File: src/rtl/sync_fifo_af.sv
// -----------------------------------------------------------------------------
// sync_fifo_af
//
// Single-clock FIFO with arbitrary (non power-of-two) depth, programmable
// almost-full / almost-empty thresholds, a first-word-fall-through or
// registered read port, a synchronous flush, and sticky overflow/underflow
// error flags. Intended for AXI channel buffers and stream adapters where
// back-pressure has to be raised before the FIFO is hard full.
//
// Parameters
//   W         data width in bits (>= 1)
//   D         depth in entries (>= 2, any integer)
//   UB        upper bit index of count (count is UB+1 bits wide)
//   AF_LEVEL  wr_almost_full when count >= AF_LEVEL (1..D)
//   AE_LEVEL  rd_almost_empty when count <= AE_LEVEL (0..D-1)
//   FWFT      1: head word shown on rd_data while not empty
//             0: rd_data is a register loaded on each accepted read
//
// Ports
//   clk              in   rising-edge clock
//   reset            in   synchronous, active-high reset
//   wr_en            in   write request
//   wr_data          in   write data (W bits)
//   wr_full          out  count == D
//   wr_almost_full   out  count >= AF_LEVEL
//   rd_en            in   read (pop) request
//   rd_data          out  read data (W bits)
//   rd_empty         out  count == 0
//   rd_almost_empty  out  count <= AE_LEVEL
//   count            out  number of stored entries, 0..D
//   flush            in   synchronous clear of contents
//   overflow         out  sticky: write attempted while full
//   underflow        out  sticky: read attempted while empty
//   clr_err          in   clears overflow and underflow
// -----------------------------------------------------------------------------
module sync_fifo_af #(
    parameter int W        = 8,
    parameter int D        = 16,
    parameter int UB       = $clog2(D),
    parameter int AF_LEVEL = D - 2,
    parameter int AE_LEVEL = 2,
    parameter int FWFT     = 1
) (
    input  logic          clk,
    input  logic          reset,
    input  logic          wr_en,
    input  logic [W-1:0]  wr_data,
    output logic          wr_full,
    output logic          wr_almost_full,
    input  logic          rd_en,
    output logic [W-1:0]  rd_data,
    output logic          rd_empty,
    output logic          rd_almost_empty,
    output logic [UB:0]   count,
    input  logic          flush,
    output logic          overflow,
    output logic          underflow,
    input  logic          clr_err
);

    // -------------------------------------------------------------------------
    // Derived constants
    // -------------------------------------------------------------------------
    // Pointer width only needs to address 0..D-1; D >= 2 keeps this >= 1.
    localparam int PW = (D > 1) ? $clog2(D) : 1;

    localparam logic [PW-1:0] PTR_LAST = PW'(D - 1);
    localparam logic [PW-1:0] PTR_ONE  = PW'(1);
    localparam logic [UB:0]   CNT_FULL = (UB + 1)'(D);
    localparam logic [UB:0]   CNT_ONE  = (UB + 1)'(1);
    localparam logic [UB:0]   CNT_AF   = (UB + 1)'(AF_LEVEL);
    localparam logic [UB:0]   CNT_AE   = (UB + 1)'(AE_LEVEL);

    // -------------------------------------------------------------------------
    // Elaboration-time parameter checks
    // -------------------------------------------------------------------------
    generate
        if (W < 1) begin : g_bad_width
            $error("sync_fifo_af: W must be >= 1");
        end
        if (D < 2) begin : g_bad_depth
            $error("sync_fifo_af: D must be >= 2");
        end
        if ((AF_LEVEL < 1) || (AF_LEVEL > D)) begin : g_bad_af
            $error("sync_fifo_af: AF_LEVEL must be within 1..D");
        end
        if ((AE_LEVEL < 0) || (AE_LEVEL > D - 1)) begin : g_bad_ae
            $error("sync_fifo_af: AE_LEVEL must be within 0..D-1");
        end
        if ((64'd1 << (UB + 1)) <= 64'(D)) begin : g_bad_ub
            $error("sync_fifo_af: UB too small to hold a count of D");
        end
        if ((FWFT != 0) && (FWFT != 1)) begin : g_bad_fwft
            $error("sync_fifo_af: FWFT must be 0 or 1");
        end
    endgenerate

    // -------------------------------------------------------------------------
    // State
    // -------------------------------------------------------------------------
    logic [W-1:0]  r_mem [0:D-1];
    logic [PW-1:0] r_wr_ptr;
    logic [PW-1:0] r_rd_ptr;
    logic [UB:0]   r_count;
    logic          r_overflow;
    logic          r_underflow;

    logic          w_full;
    logic          w_empty;
    logic          w_wr_accept;
    logic          w_rd_accept;
    logic [PW-1:0] w_wr_ptr_next;
    logic [PW-1:0] w_rd_ptr_next;

    // -------------------------------------------------------------------------
    // Status decode
    // -------------------------------------------------------------------------
    // Every flag is a pure decode of the registered count, so none of them has
    // a combinational path back from wr_en / rd_en. This keeps the flags safe
    // to use as back-pressure in the same cycle by the upstream producer.
    assign w_full          = (r_count == CNT_FULL);
    assign w_empty         = (r_count == '0);

    assign wr_full         = w_full;
    assign rd_empty        = w_empty;
    assign wr_almost_full  = (r_count >= CNT_AF);
    assign rd_almost_empty = (r_count <= CNT_AE);
    assign count           = r_count;
    assign overflow        = r_overflow;
    assign underflow       = r_underflow;

    // -------------------------------------------------------------------------
    // Access qualification
    // -------------------------------------------------------------------------
    // A write is refused whenever the FIFO is full, even if a read frees a
    // slot in the same cycle; there is no write-through path. Symmetrically a
    // read is refused while empty even if a write lands in the same cycle.
    assign w_wr_accept = wr_en & ~w_full;
    assign w_rd_accept = rd_en & ~w_empty;

    // Pointers wrap with an explicit compare because D need not be a power
    // of two, so plain bit truncation would walk into unused addresses.
    assign w_wr_ptr_next = (r_wr_ptr == PTR_LAST) ? '0 : (r_wr_ptr + PTR_ONE);
    assign w_rd_ptr_next = (r_rd_ptr == PTR_LAST) ? '0 : (r_rd_ptr + PTR_ONE);

    // -------------------------------------------------------------------------
    // Storage array
    // -------------------------------------------------------------------------
    // No reset on the array itself: contents are only ever visible through the
    // read pointer, and count/pointers define which entries are meaningful.
    // A flush cycle discards its write, so the array is left untouched then.
    always_ff @(posedge clk) begin
        if (!reset && !flush && w_wr_accept) begin
            r_mem[r_wr_ptr] <= wr_data;
        end
    end

    // -------------------------------------------------------------------------
    // Write pointer
    // -------------------------------------------------------------------------
    // Reset and flush both return to entry 0 so the first accepted write after
    // either always lands in slot 0.
    always_ff @(posedge clk) begin
        if (reset) begin
            r_wr_ptr <= '0;
        end else if (flush) begin
            r_wr_ptr <= '0;
        end else if (w_wr_accept) begin
            r_wr_ptr <= w_wr_ptr_next;
        end
    end

    // -------------------------------------------------------------------------
    // Read pointer
    // -------------------------------------------------------------------------
    always_ff @(posedge clk) begin
        if (reset) begin
            r_rd_ptr <= '0;
        end else if (flush) begin
            r_rd_ptr <= '0;
        end else if (w_rd_accept) begin
            r_rd_ptr <= w_rd_ptr_next;
        end
    end

    // -------------------------------------------------------------------------
    // Occupancy count
    // -------------------------------------------------------------------------
    // Because accepts are already gated by full/empty, the count can only step
    // up from below D and down from above 0, so it never leaves 0..D.
    always_ff @(posedge clk) begin
        if (reset) begin
            r_count <= '0;
        end else if (flush) begin
            r_count <= '0;
        end else if (w_wr_accept && !w_rd_accept) begin
            r_count <= r_count + CNT_ONE;
        end else if (!w_wr_accept && w_rd_accept) begin
            r_count <= r_count - CNT_ONE;
        end
    end

    // -------------------------------------------------------------------------
    // Sticky error flags
    // -------------------------------------------------------------------------
    // A new error in the same cycle as clr_err wins, so a clear can never hide
    // an event that happened while it was being asserted. Flush neither sets
    // nor clears these; the error conditions are judged on the raw requests
    // against the registered full/empty state.
    always_ff @(posedge clk) begin
        if (reset) begin
            r_overflow <= 1'b0;
        end else if (wr_en && w_full) begin
            r_overflow <= 1'b1;
        end else if (clr_err) begin
            r_overflow <= 1'b0;
        end
    end

    always_ff @(posedge clk) begin
        if (reset) begin
            r_underflow <= 1'b0;
        end else if (rd_en && w_empty) begin
            r_underflow <= 1'b1;
        end else if (clr_err) begin
            r_underflow <= 1'b0;
        end
    end

    // -------------------------------------------------------------------------
    // Read port
    // -------------------------------------------------------------------------
    generate
        if (FWFT != 0) begin : g_fwft
            // Head word is presented combinationally from the array; the
            // consumer takes it in the same cycle it raises rd_en. The value
            // is meaningless while rd_empty is high.
            assign rd_data = r_mem[r_rd_ptr];
        end else begin : g_registered
            logic [W-1:0] r_rd_data;

            // Registered read: the popped word appears the cycle after the
            // accepted read and then holds. A flush cycle discards the read,
            // so the register keeps its previous value across a flush.
            always_ff @(posedge clk) begin
                if (reset) begin
                    r_rd_data <= '0;
                end else if (!flush && w_rd_accept) begin
                    r_rd_data <= r_mem[r_rd_ptr];
                end
            end

            assign rd_data = r_rd_data;
        end
    endgenerate

endmodule

File: config.mk
export PLATFORM = ihp-sg13g2
export DESIGN_NAME = sync_fifo_af
export DESIGN_NICKNAME = d
export VERILOG_FILES = /design/src/rtl/sync_fifo_af.sv
export SDC_FILE = /design/constraint.sdc
export NUM_CORES = 1
export LEC_CHECK = 0
export BUFFER_PORTS_ARGS = -buffer_cell sg13g2_buf_2
export CAP_MARGIN = 5
export CORE_MARGIN = 22
export CORE_UTILIZATION = 60
export DETAILED_ROUTE_END_ITERATION = 8
export PLACE_DENSITY = 0.82
export RECOVER_POWER = 25
export SLEW_MARGIN = 20
export SYNTH_ARGS = -nofsm -noshare
export SYNTH_HDL_FRONTEND = slang
export SYNTH_SLANG_ARGS = --single-unit
File: constraint.sdc
create_clock -name clk -period 3.87 [get_ports clk]
set_clock_uncertainty 0.1 [all_clocks]
set_input_delay 0.387 -clock clk [delete_from_list [all_inputs] [get_ports clk]]
set_output_delay 0.387 -clock clk [all_outputs]
set_load 0.01 [all_outputs]
==> results of run 1 <==
==> logic make-up after synthesis <==
group	count (synthesis)	synth area share, %
compound gates	37	2.886
xor+xnor	4	0.4491
buf+inv	66	6.513
flops	147	55.71
mux	163	27.82
other cells	1	0.05614
simple gates	85	6.569
==> layer usage <==
layer / GRT usage (%) / vias up / wire [µm]
Metal5: 0 / - / 0
Metal1: - / 2261 / -
Metal2: 22.46 / 2136 / 12600
Metal3: 13.21 / 108 / 9838
Metal4: 0.04927 / 0 / 511
==> flip-flops by register name, summed over array words and instances (netlist names), named ones only <==
register and count:
r_rd_ptr 4, overflow 1, r_wr_ptr 4, underflow 1, r_mem 128, count 5
==> placed cells by master (no fill, tap or decap), types with 2 or more instances in the layout <==
cell and instances:
nor3_2 4, nand2_1 14, buf_16 16, nand3_1 10
dfrbpq_1 147, or3_2 2, nor4_1 4, and4_1 2
nor3_1 6, o21ai_1 9, a21oi_1 9, buf_2 22
a22oi_1 18, buf_1 46, nor4_2 2, inv_1 21
mux4_1 32, nor2_1 19, tiehi 147, nor2b_1 4
and3_1 6, nand3b_1 2, xnor2_1 4, mux2_1 131
buf_8 33, and2_1 4
==> power by group <==
| part | internal (µW) | total, µW | switching [µW] |
|---|---|---|---|
| registers | 2120 | 2130 | 16.3 |
| clock network | 1230 | 1790 | 551 |
| logic | 69.0 | 145 | 76.4 |
| total | 3420 | 4060 | 643 |
==> layout make-up <==
class / instances / area (µm²) / share of cell area (%)
clock buffer: 49 / 1504 / 9.835
tie: 147 / 1067 / 6.976
timing repair buffer: 68 / 533.4 / 3.488
sequential: 147 / 7201 / 47.09
inverter: 9 / 50.80 / 0.3322
multi-input combinational: 289 / 4866 / 31.82
clock inverter: 13 / 70.76 / 0.4627
==> per-stage QoR <==
step | util (%) | hold WS [ps] | std cells | area, µm² | total power, µW
3_3_place_gp | 65.38 | 208.1 | 660 | 13750 | 2285
6_report | 72.73 | 70.10 | 722 | 15290 | 4062
4_1_cts | 72.86 | 54.18 | 722 | 15320 | 4067
3_5_place_dp | 65.38 | 209.2 | 660 | 13750 | 2290
5_1_grt | 72.73 | 56.64 | 722 | 15290 | 4160
2_1_floorplan | - | 198.1 | 649 | 13990 | 2251
==> worst max path at each step <==
stage,end,cells past startpoint,slack (ps)
floorplan,rd_data[4],5,2410
CTS,rd_data[1],6,1360
global route,rd_data[1],6,1270
finish,rd_data[1],6,1350
global placement,r_mem[4][3],5,1560
detailed placement,r_mem[4][4],5,1480
==> flow_metrics.tcl, run 1 <==
set metrics [dict create \
    status "complete, but fails checks" \
    failed_checks "fanout limit" \
    rr_endpoint "r_mem[4][0]" \
    num_vias 4505 \
    die_x_um 190.8 \
    synth-seq-cells 147 \
    placement_rows 38 \
    cts.repair.resized 0 \
    hpwl_mm 15.47 \
    grt_pass1_wl_mm 35.12 \
    cp_max_fo 8 \
    path_clk_slew_ps 30 \
    critPathBufInv 3 \
    root_buffer "buf_8" \
    via_per_inst 6.240 \
    ctsLongestPathBuffers 3 \
    syn_area_per_cell_um2 25.70 \
    slew_viol_final 0 \
    end_kind "output pin" \
    die_h_um 190.8 \
    first_iter_violations 206 \
    cts_htree_levels 5 \
    area_growth_pct 18.30 \
    taps 0 \
    fanout_violations 1 \
    crit_required_ps 3380 \
    drc 0 \
    ant_nets 0 \
    hold_depth 2 \
    power_density_nw_per_um2 265.6 \
    overflow 0 \
    path_cells "buf_1, buf_1, mux4_1, a22oi_1, nand2_1, buf_2" \
    critPathMaxStageDelay_ps 380 \
    regToRegSetupSlack_ps 1570 \
    fmax_mhz 397.4 \
    worst_slack_ps 1354 \
    diodes 0 \
    synth_cell_types 36 \
    r2r_start "count[4]" \
    synthTopCellsByCount "147 x dfrbpq_1, 131 x mux2_1, 32 x mux4_1" \
    grt_pass1_vias 4738 \
    relSlewSlack_pct 48.14 \
    cts_tree "done" \
    ios 33 \
    vdd_drop_max_uv 2006 \
    grt_setup_unrepaired "false" \
    min_period_ps 2516 \
    worstRegToRegCells 5 \
    cpMaxStageDelayCell "buf_1" \
    cts_setup_buffers 0 \
    layout.nets 725 \
    dieArea_um2 36400 \
    p_leak_uw 0.4733 \
    syn_inst 503 \
    port_buffers 32 \
    hold_class "primary input to register" \
    start_kind "register" \
    holdPathEnd "underflow" \
    maxCapViolCount 0 \
    fillers 816 \
    cts_buffers 49 \
    ys_seq_area_share_pct 55.71 \
    cpLargestDelayFamily "buffers and inverters" \
    grt_max_degree 17 \
    yosysWarnings 1 \
    wirelength_mm 22.95 \
    synth_area_um2 12930 \
    hold_violations 0 \
    crit_arrival_ps 2030 \
    antenna_found_initial 0 \
    wire_per_inst_um 31.79 \
    worst_pin_slew_ps 1300 \
    synth_largest_area_cell "dfrbpq_1" \
    core-area_um2 21030 \
    place.gp.congestion 0.5126 \
    crit_top_cell "buf_1" \
    grt_usage_pct 8.661 \
    cts.sinks 147 \
    holdCritStartpoint "reset" \
    finalSetupViolations 0 \
    hold_buffers 0 \
    ys_top_cells_by_area "dfrbpq_1 56%, mux2_1 18%, mux4_1 9.4%" \
    start_util_pct 61.48 \
    pre_cts_ws_ps 1478 \
    min_period_over_period_pct 65.02 \
    clk_latency_ps 370 \
    synthFlopType "dfrbpq_1" \
    setup_tns_ps 0 \
    yosysTopAreaCellShare_pct 55.71 \
    layout-drive-gt1-share_pct 11.36 \
    drt_first_pass_iters 4 \
    path_class "register to output pin" \
    yosysMostFrequentCell "dfrbpq_1" \
]
(Power assumes the default switching activity.)
==> run 2, diff against run 1 <==
--- a/config.mk
+++ b/config.mk
@@ -5,12 +5,13 @@
 export SDC_FILE = /design/constraint.sdc
 export NUM_CORES = 1
 export LEC_CHECK = 0
+export ABC_AREA = 1
 export BUFFER_PORTS_ARGS = -buffer_cell sg13g2_buf_2
 export CAP_MARGIN = 5
 export CORE_MARGIN = 22
-export CORE_UTILIZATION = 60
+export CORE_UTILIZATION = 55
 export DETAILED_ROUTE_END_ITERATION = 8
-export PLACE_DENSITY = 0.82
+export PLACE_DENSITY = 0.79
 export RECOVER_POWER = 25
 export SLEW_MARGIN = 20
 export SYNTH_ARGS = -nofsm -noshare
==> constraint.sdc (replaced) <==
create_clock -name clk -period 2.2 [get_ports clk]
set_clock_uncertainty 0.1 [all_clocks]
set_input_delay 0.22 -clock clk [delete_from_list [all_inputs] [get_ports clk]]
set_output_delay 0.22 -clock clk [all_outputs]
set_load 0.01 [all_outputs]
==> run 2 against run 1 <==
The run still ends with fanout limit unresolved. Via count is 40% higher. Flip-flop and latch count stayed put. Sequential power is 77% higher. Global-route usage is 0.093 points higher. Area after synthesis is 2.1% higher. Power is 77% higher. Hold slack worse by 60 ps. Die area is 8.7% higher. Critical path depth is 3 higher. Final cell count is 54% higher. Final area is 5.1% higher. Critical endpoint is now rd_data[2].
==> flow_metrics.tcl, run 2 <==
set metrics [dict create \
    status "complete, but fails checks" \
    failed_checks "fanout limit" \
    antenna_found_initial 0 \
    placement_rows 40 \
    yosysWarnings 1 \
    ys_top_cells_by_area "dfrbpq_1 55%, o21ai_1 13%, nand2_1 7.3%" \
    dieArea_um2 39570 \
    cp_max_fo 8 \
    worst_slack_ps 169.5 \
    fmax_mhz 492.5 \
    ant_nets 0 \
    syn_area_per_cell_um2 15.94 \
    wirelength_mm 25.43 \
    hold_violations 0 \
    cts_buffers 49 \
    vdd_drop_max_uv 6651 \
    regToRegSetupSlack_ps 260 \
    cts.sinks 147 \
    syn_inst 828 \
    grt_setup_unrepaired "false" \
    ctsLongestPathBuffers 3 \
    largestRegisters "r_mem x128, count x5" \
    crit_required_ps 1880 \
    yosysTopAreaCellShare_pct 54.55 \
    pre_cts_ws_ps 567.8 \
    layout-drive-gt1-share_pct 9.468 \
    clk_latency_ps 370 \
    relSlewSlack_pct 83.24 \
    top_register "r_mem" \
    power_density_nw_per_um2 447.3 \
    r2r_start "count[0]" \
    layout.nets 1112 \
    area_growth_pct 21.78 \
    die_h_um 198.9 \
    maxCapViolCount 0 \
    p_total_uw 7191 \
    start_util_pct 56.49 \
    setup_tns_ps 0 \
    core-area_um2 23370 \
    placed_cells 1039 \
    grt_pass1_wl_mm 39.69 \
    finalSetupViolations 0 \
    hpwl_mm 18.99 \
    synthTopCellsByCount "185 x o21ai_1, 147 x dfrbpq_1, 133 x nand2_1" \
    worst_pin_slew_ps 420.1 \
    wire_per_inst_um 22.93 \
    yosysMostFrequentCell "o21ai_1" \
    grt_max_degree 17 \
    synth_cell_types 25 \
    synth-seq-cells 147 \
    fanout_violations 1 \
    taps 0 \
    rr_endpoint "r_mem[0][5]" \
    grt_usage_pct 8.754 \
    diodes 0 \
    min_period_ps 2030 \
    num_vias 6286 \
    ys_seq_area_share_pct 54.55 \
    path_clk_slew_ps 30 \
    synthFlopType "dfrbpq_1" \
    synth_largest_area_cell "dfrbpq_1" \
    grt_pass1_vias 6128 \
    most-common-layout-cells "185 x o21ai_1, 147 x dfrbpq_1, 147 x tiehi" \
    cts_tree "done" \
    crit_arrival_ps 1710 \
    place.gp.congestion 0.5136 \
    synth_area_um2 13200 \
    drt_first_pass_iters 5 \
    slew_viol_final 0 \
    first_iter_violations 391 \
    final_common_cell "o21ai_1" \
    p_leak_uw 0.5461 \
    cts.repair.resized 0 \
    via_per_inst 5.668 \
    port_buffers 32 \
    stdcell_count 1109 \
    cts_htree_levels 5 \
    cts_setup_buffers 0 \
    overflow 0 \
    drc 0 \
    crit_path_end "rd_data[2]" \
    min_period_over_period_pct 92.30 \
    end_kind "output pin" \
    start_kind "register" \
    holdCritStartpoint "wr_data[4]" \
    largest_reg_flops 128 \
    path_class "register to output pin" \
    worstRegToRegCells 9 \
    root_buffer "buf_8" \
    ios 33 \
    die_x_um 198.9 \
    hold_class "primary input to register" \
]
-- run 2: changes by cell type after synthesis, sizes merged, moves of 3 or more --
cell	delta
o21ai	+176
a21oi	+50
nand2	+163
and2	-4
nand2b	+23
mux2	-131
nor4	-5
or3	-3
a22oi	-17
and3	-6
mux4	-32
inv	+67
dlygate4sd2	-8
nand3	+54
-- run 2: per-layer routing --
layer,vias up,wire length [µm],GRT usage (%)
Metal1,3260,-,-
Metal2,2820,13150,22.04
Metal3,204,11060,13.79
Metal4,2,1188,0.1243
Metal5,-,31,0
-- run 2: power breakdown --
| part | internal [µW] | total (µW) | switching (µW) |
|---|---|---|---|
| Combinational | 108 | 306 | 198 |
| Sequential | 3730 | 3760 | 34.7 |
| Clock | 2170 | 3120 | 952 |
| Total | 6010 | 7190 | 1180 |
-- run 2: final cells by class --
class	count	area, µm²
clock buffers	49	1504
clock inverters	13	70.76
fillers	1126	7292
inverters	76	413.7
multi-input cells	553	4808
flip-flops and latches	147	7201
tie cells	147	1067
repair buffers	124	1012
-- run 2: logic make-up after synthesis --
family                    share of synthesized area, %
buffers and inverters                            8.219
xor gates and xnor gates                        0.3299
AOI/OAI and AO/OA                                16.89
and+or+nand+nor                                  19.96
other                                          0.05498
DFF                                              54.55
-- run 2: repair_timing --
action | CTS | global route
hold buffers | 8 | 0
setup endpoints to repair | 0 | 0
endpoints found under the hold margin | 10 | 0
-- run 2: how the worst min path moves through the flow --
stage / endpoint / cells past startpoint / slack, ps
floorplan: register / 1 / 160
global placement: r_mem[8][5] / 2 / 180
detailed placement: register / 1 / 180
CTS: r_mem[11][4] / 3 / 3
global route: r_mem[15][3] / 3 / 7
finish: r_mem[11][4] / 3 / 10
-- run 2: stage by stage --
step	util (%)	cell area [µm²]	hold slack, ps
after floorplan	-	14260	156.5
after global placement	62.01	14490	175.1
after detailed placement	62.01	14490	176.9
after CTS	69.31	16200	2.533
after global routing	68.80	16080	6.916
final	68.80	16080	10.27
-- run 2: worst max-delay path, stage by stage (launching register included) --
cell and delay [ps]:
dfrbpq_1 220, inv_1 180, buf_1 200, buf_1 220
nand2b_1 100, nand3_1 50, nand3_1 90, nand3_1 80
nand2_1 100, buf_2 110
==> run 3, diff against run 2 <==
--- a/config.mk
+++ b/config.mk
@@ -12,7 +12,6 @@
 export CORE_UTILIZATION = 55
 export DETAILED_ROUTE_END_ITERATION = 8
 export PLACE_DENSITY = 0.79
-export RECOVER_POWER = 25
 export SLEW_MARGIN = 20
 export SYNTH_ARGS = -nofsm -noshare
 export SYNTH_HDL_FRONTEND = slang
==> run 3 against run 2 <==
The flow still finishes with violations (fanout limit). Sequential power about the same. Critical path depth is the same. Final cell count did not move. Power rose by 0.17%. Critical path type unchanged. Flip-flop and latch count unchanged. Global-route usage unchanged. Die area is the same.
==> flow_metrics.tcl, run 3 (same netlist as run 2, synthesis figures left out) <==
set metrics [dict create \
    port_buffers 32 \
    critPathMaxStageDelay_ps 220 \
    area_growth_pct 22.69 \
    diodes 0 \
    core-area_um2 23370 \
    wl_metal4_mm 1.297 \
    path_cells "inv_1, buf_1, buf_1, nand2b_1, nand3_1, nand3_1, nand3_1, nand2_1, buf_2" \
    netSwitchingPower_uw 1191 \
    cts_setup_buffers 0 \
    ctsLongestPathBuffers 3 \
    path_class "register to output pin" \
    status "complete, but fails checks" \
    stdcell_count 1109 \
    layout.nets 1112 \
    start_kind "register" \
    p_comb_share_pct 4.4 \
    multiInputGateArea_um2 4908 \
    r2r_start "count[0]" \
    min_period_ps 2040 \
    drt_first_pass_iters 5 \
    hpwl_mm 18.99 \
    placed_cells 1039 \
    crit_arrival_ps 1720 \
    min_period_over_period_pct 92.72 \
    vdd_drop_max_uv 6602 \
    whs_ps 12.24 \
    p_total_uw 7203 \
    place.gp.congestion 0.5136 \
    final_common_cell "o21ai_1" \
    overflow 0 \
    grt_usage_pct 8.754 \
    cts.repair.resized 0 \
    antenna_found_initial 0 \
    largest_reg_flops 128 \
    root_buffer "buf_8" \
    wire_per_inst_um 22.94 \
    die_h_um 198.9 \
    path_clk_slew_ps 30 \
    crit_required_ps 1880 \
    cts_tree "done" \
    cts_buffers 49 \
    fmax_mhz 490.2 \
    p_seq_share_pct 52.2 \
    hold_violations 0 \
    relSlewSlack_pct 85.19 \
    top_register "r_mem" \
    grt_max_degree 17 \
    intPower_uw 6012 \
    setup_tns_ps 0 \
    dieArea_um2 39570 \
    via_per_inst 5.672 \
    hold_class "primary input to register" \
    placement_rows 40 \
    finalSetupViolations 0 \
    first_iter_violations 389 \
    grt_setup_unrepaired "false" \
    clk_latency_ps 370 \
    die_x_um 198.9 \
    hold_buffers 8 \
    p_clk_share_pct 43.4 \
    end_kind "output pin" \
    failed_checks "fanout limit" \
    holdCritStartpoint "wr_data[0]" \
    largestRegisters "r_mem x128, count x5" \
    grt_pass1_vias 6128 \
    cp_max_fo 8 \
    routed-wl-metal3_mm 11.08 \
    num_vias 6290 \
    worstRegToRegCells 10 \
    wirelength_mm 25.44 \
    layout-drive-gt1-share_pct 12.62 \
    power_density_nw_per_um2 444.7 \
    swShare_pct 16.53 \
    crit_top_cell "nand3_1" \
    drc 0 \
    grt_pass1_wl_mm 39.69 \
    cpMaxStageDelayCell "dfrbpq_1" \
    start_util_pct 56.49 \
    ant_nets 0 \
    hold_depth 3 \
    ios 33 \
    p_leak_uw 0.5433 \
    most-common-layout-cells "185 x o21ai_1, 147 x dfrbpq_1, 147 x tiehi" \
    slew_viol_final 0 \
    fanout_violations 1 \
    cts_htree_levels 5 \
    maxCapViolCount 0 \
    cts.sinks 147 \
    seq_area_um2 7201 \
    metal2Wirelength_mm 13.04 \
    worst_pin_slew_ps 371.4 \
    taps 0 \
    fillers 1108 \
]
run 3: power by group through the flow:
| stage | clock network, µW | logic (µW) | registers [µW] |
|---|---|---|---|
| 3_5_place_dp | 0 | 298 | 3790 |
| 4_1_cts | 3140 | 309 | 3760 |
| 5_1_grt | 3280 | 353 | 3770 |
| 2_1_floorplan | 0 | 209 | 3780 |
| 3_3_place_gp | 0 | 293 | 3790 |
| 6_report | 3130 | 315 | 3760 |
run 3: critical path: cells and delay by family (launching register included):
| family | cells | cell delay (ps) |
|---|---|---|
| flip-flops | 1 | 220 |
| AND/OR/NAND/NOR | 5 | 420 |
| buffers and inverters | 4 | 710 |
run 3: layout make-up:
class | instances | area share [%]
Timing Repair Buffer | 124 | 6.374
Tie cell | 147 | 6.587
Inverter | 76 | 2.554
Clock inverter | 13 | 0.4369
Multi-Input combinational cell | 553 | 30.30
Clock buffer | 49 | 9.286
Sequential cell | 147 | 44.46
run 3: stage by stage:
stage / util [%] / setup slack [ps] / area (µm²)
floorplan: - / 862.0 / 14260
global placement: 62.01 / 585.5 / 14490
detailed placement: 62.01 / 567.8 / 14490
CTS: 69.31 / 177.1 / 16200
global route: 69.31 / 3.027 / 16200
finish: 69.31 / 160.2 / 16200
run 3: final timing paths:
check,slack [ps],endpoint
worst min register to register,170,register
worst max register to register,580,r_mem[13][3]
worst min-delay path,10,r_mem[10][0]
worst max-delay path,160,rd_data[2]
run 3: per-layer routing:
layer   global-route usage [%]  part of all wire (%)
Metal3                   13.79                    44
Metal4                  0.1243                   5.1
Metal5                       0                 0.083
Metal2                   22.04                    51
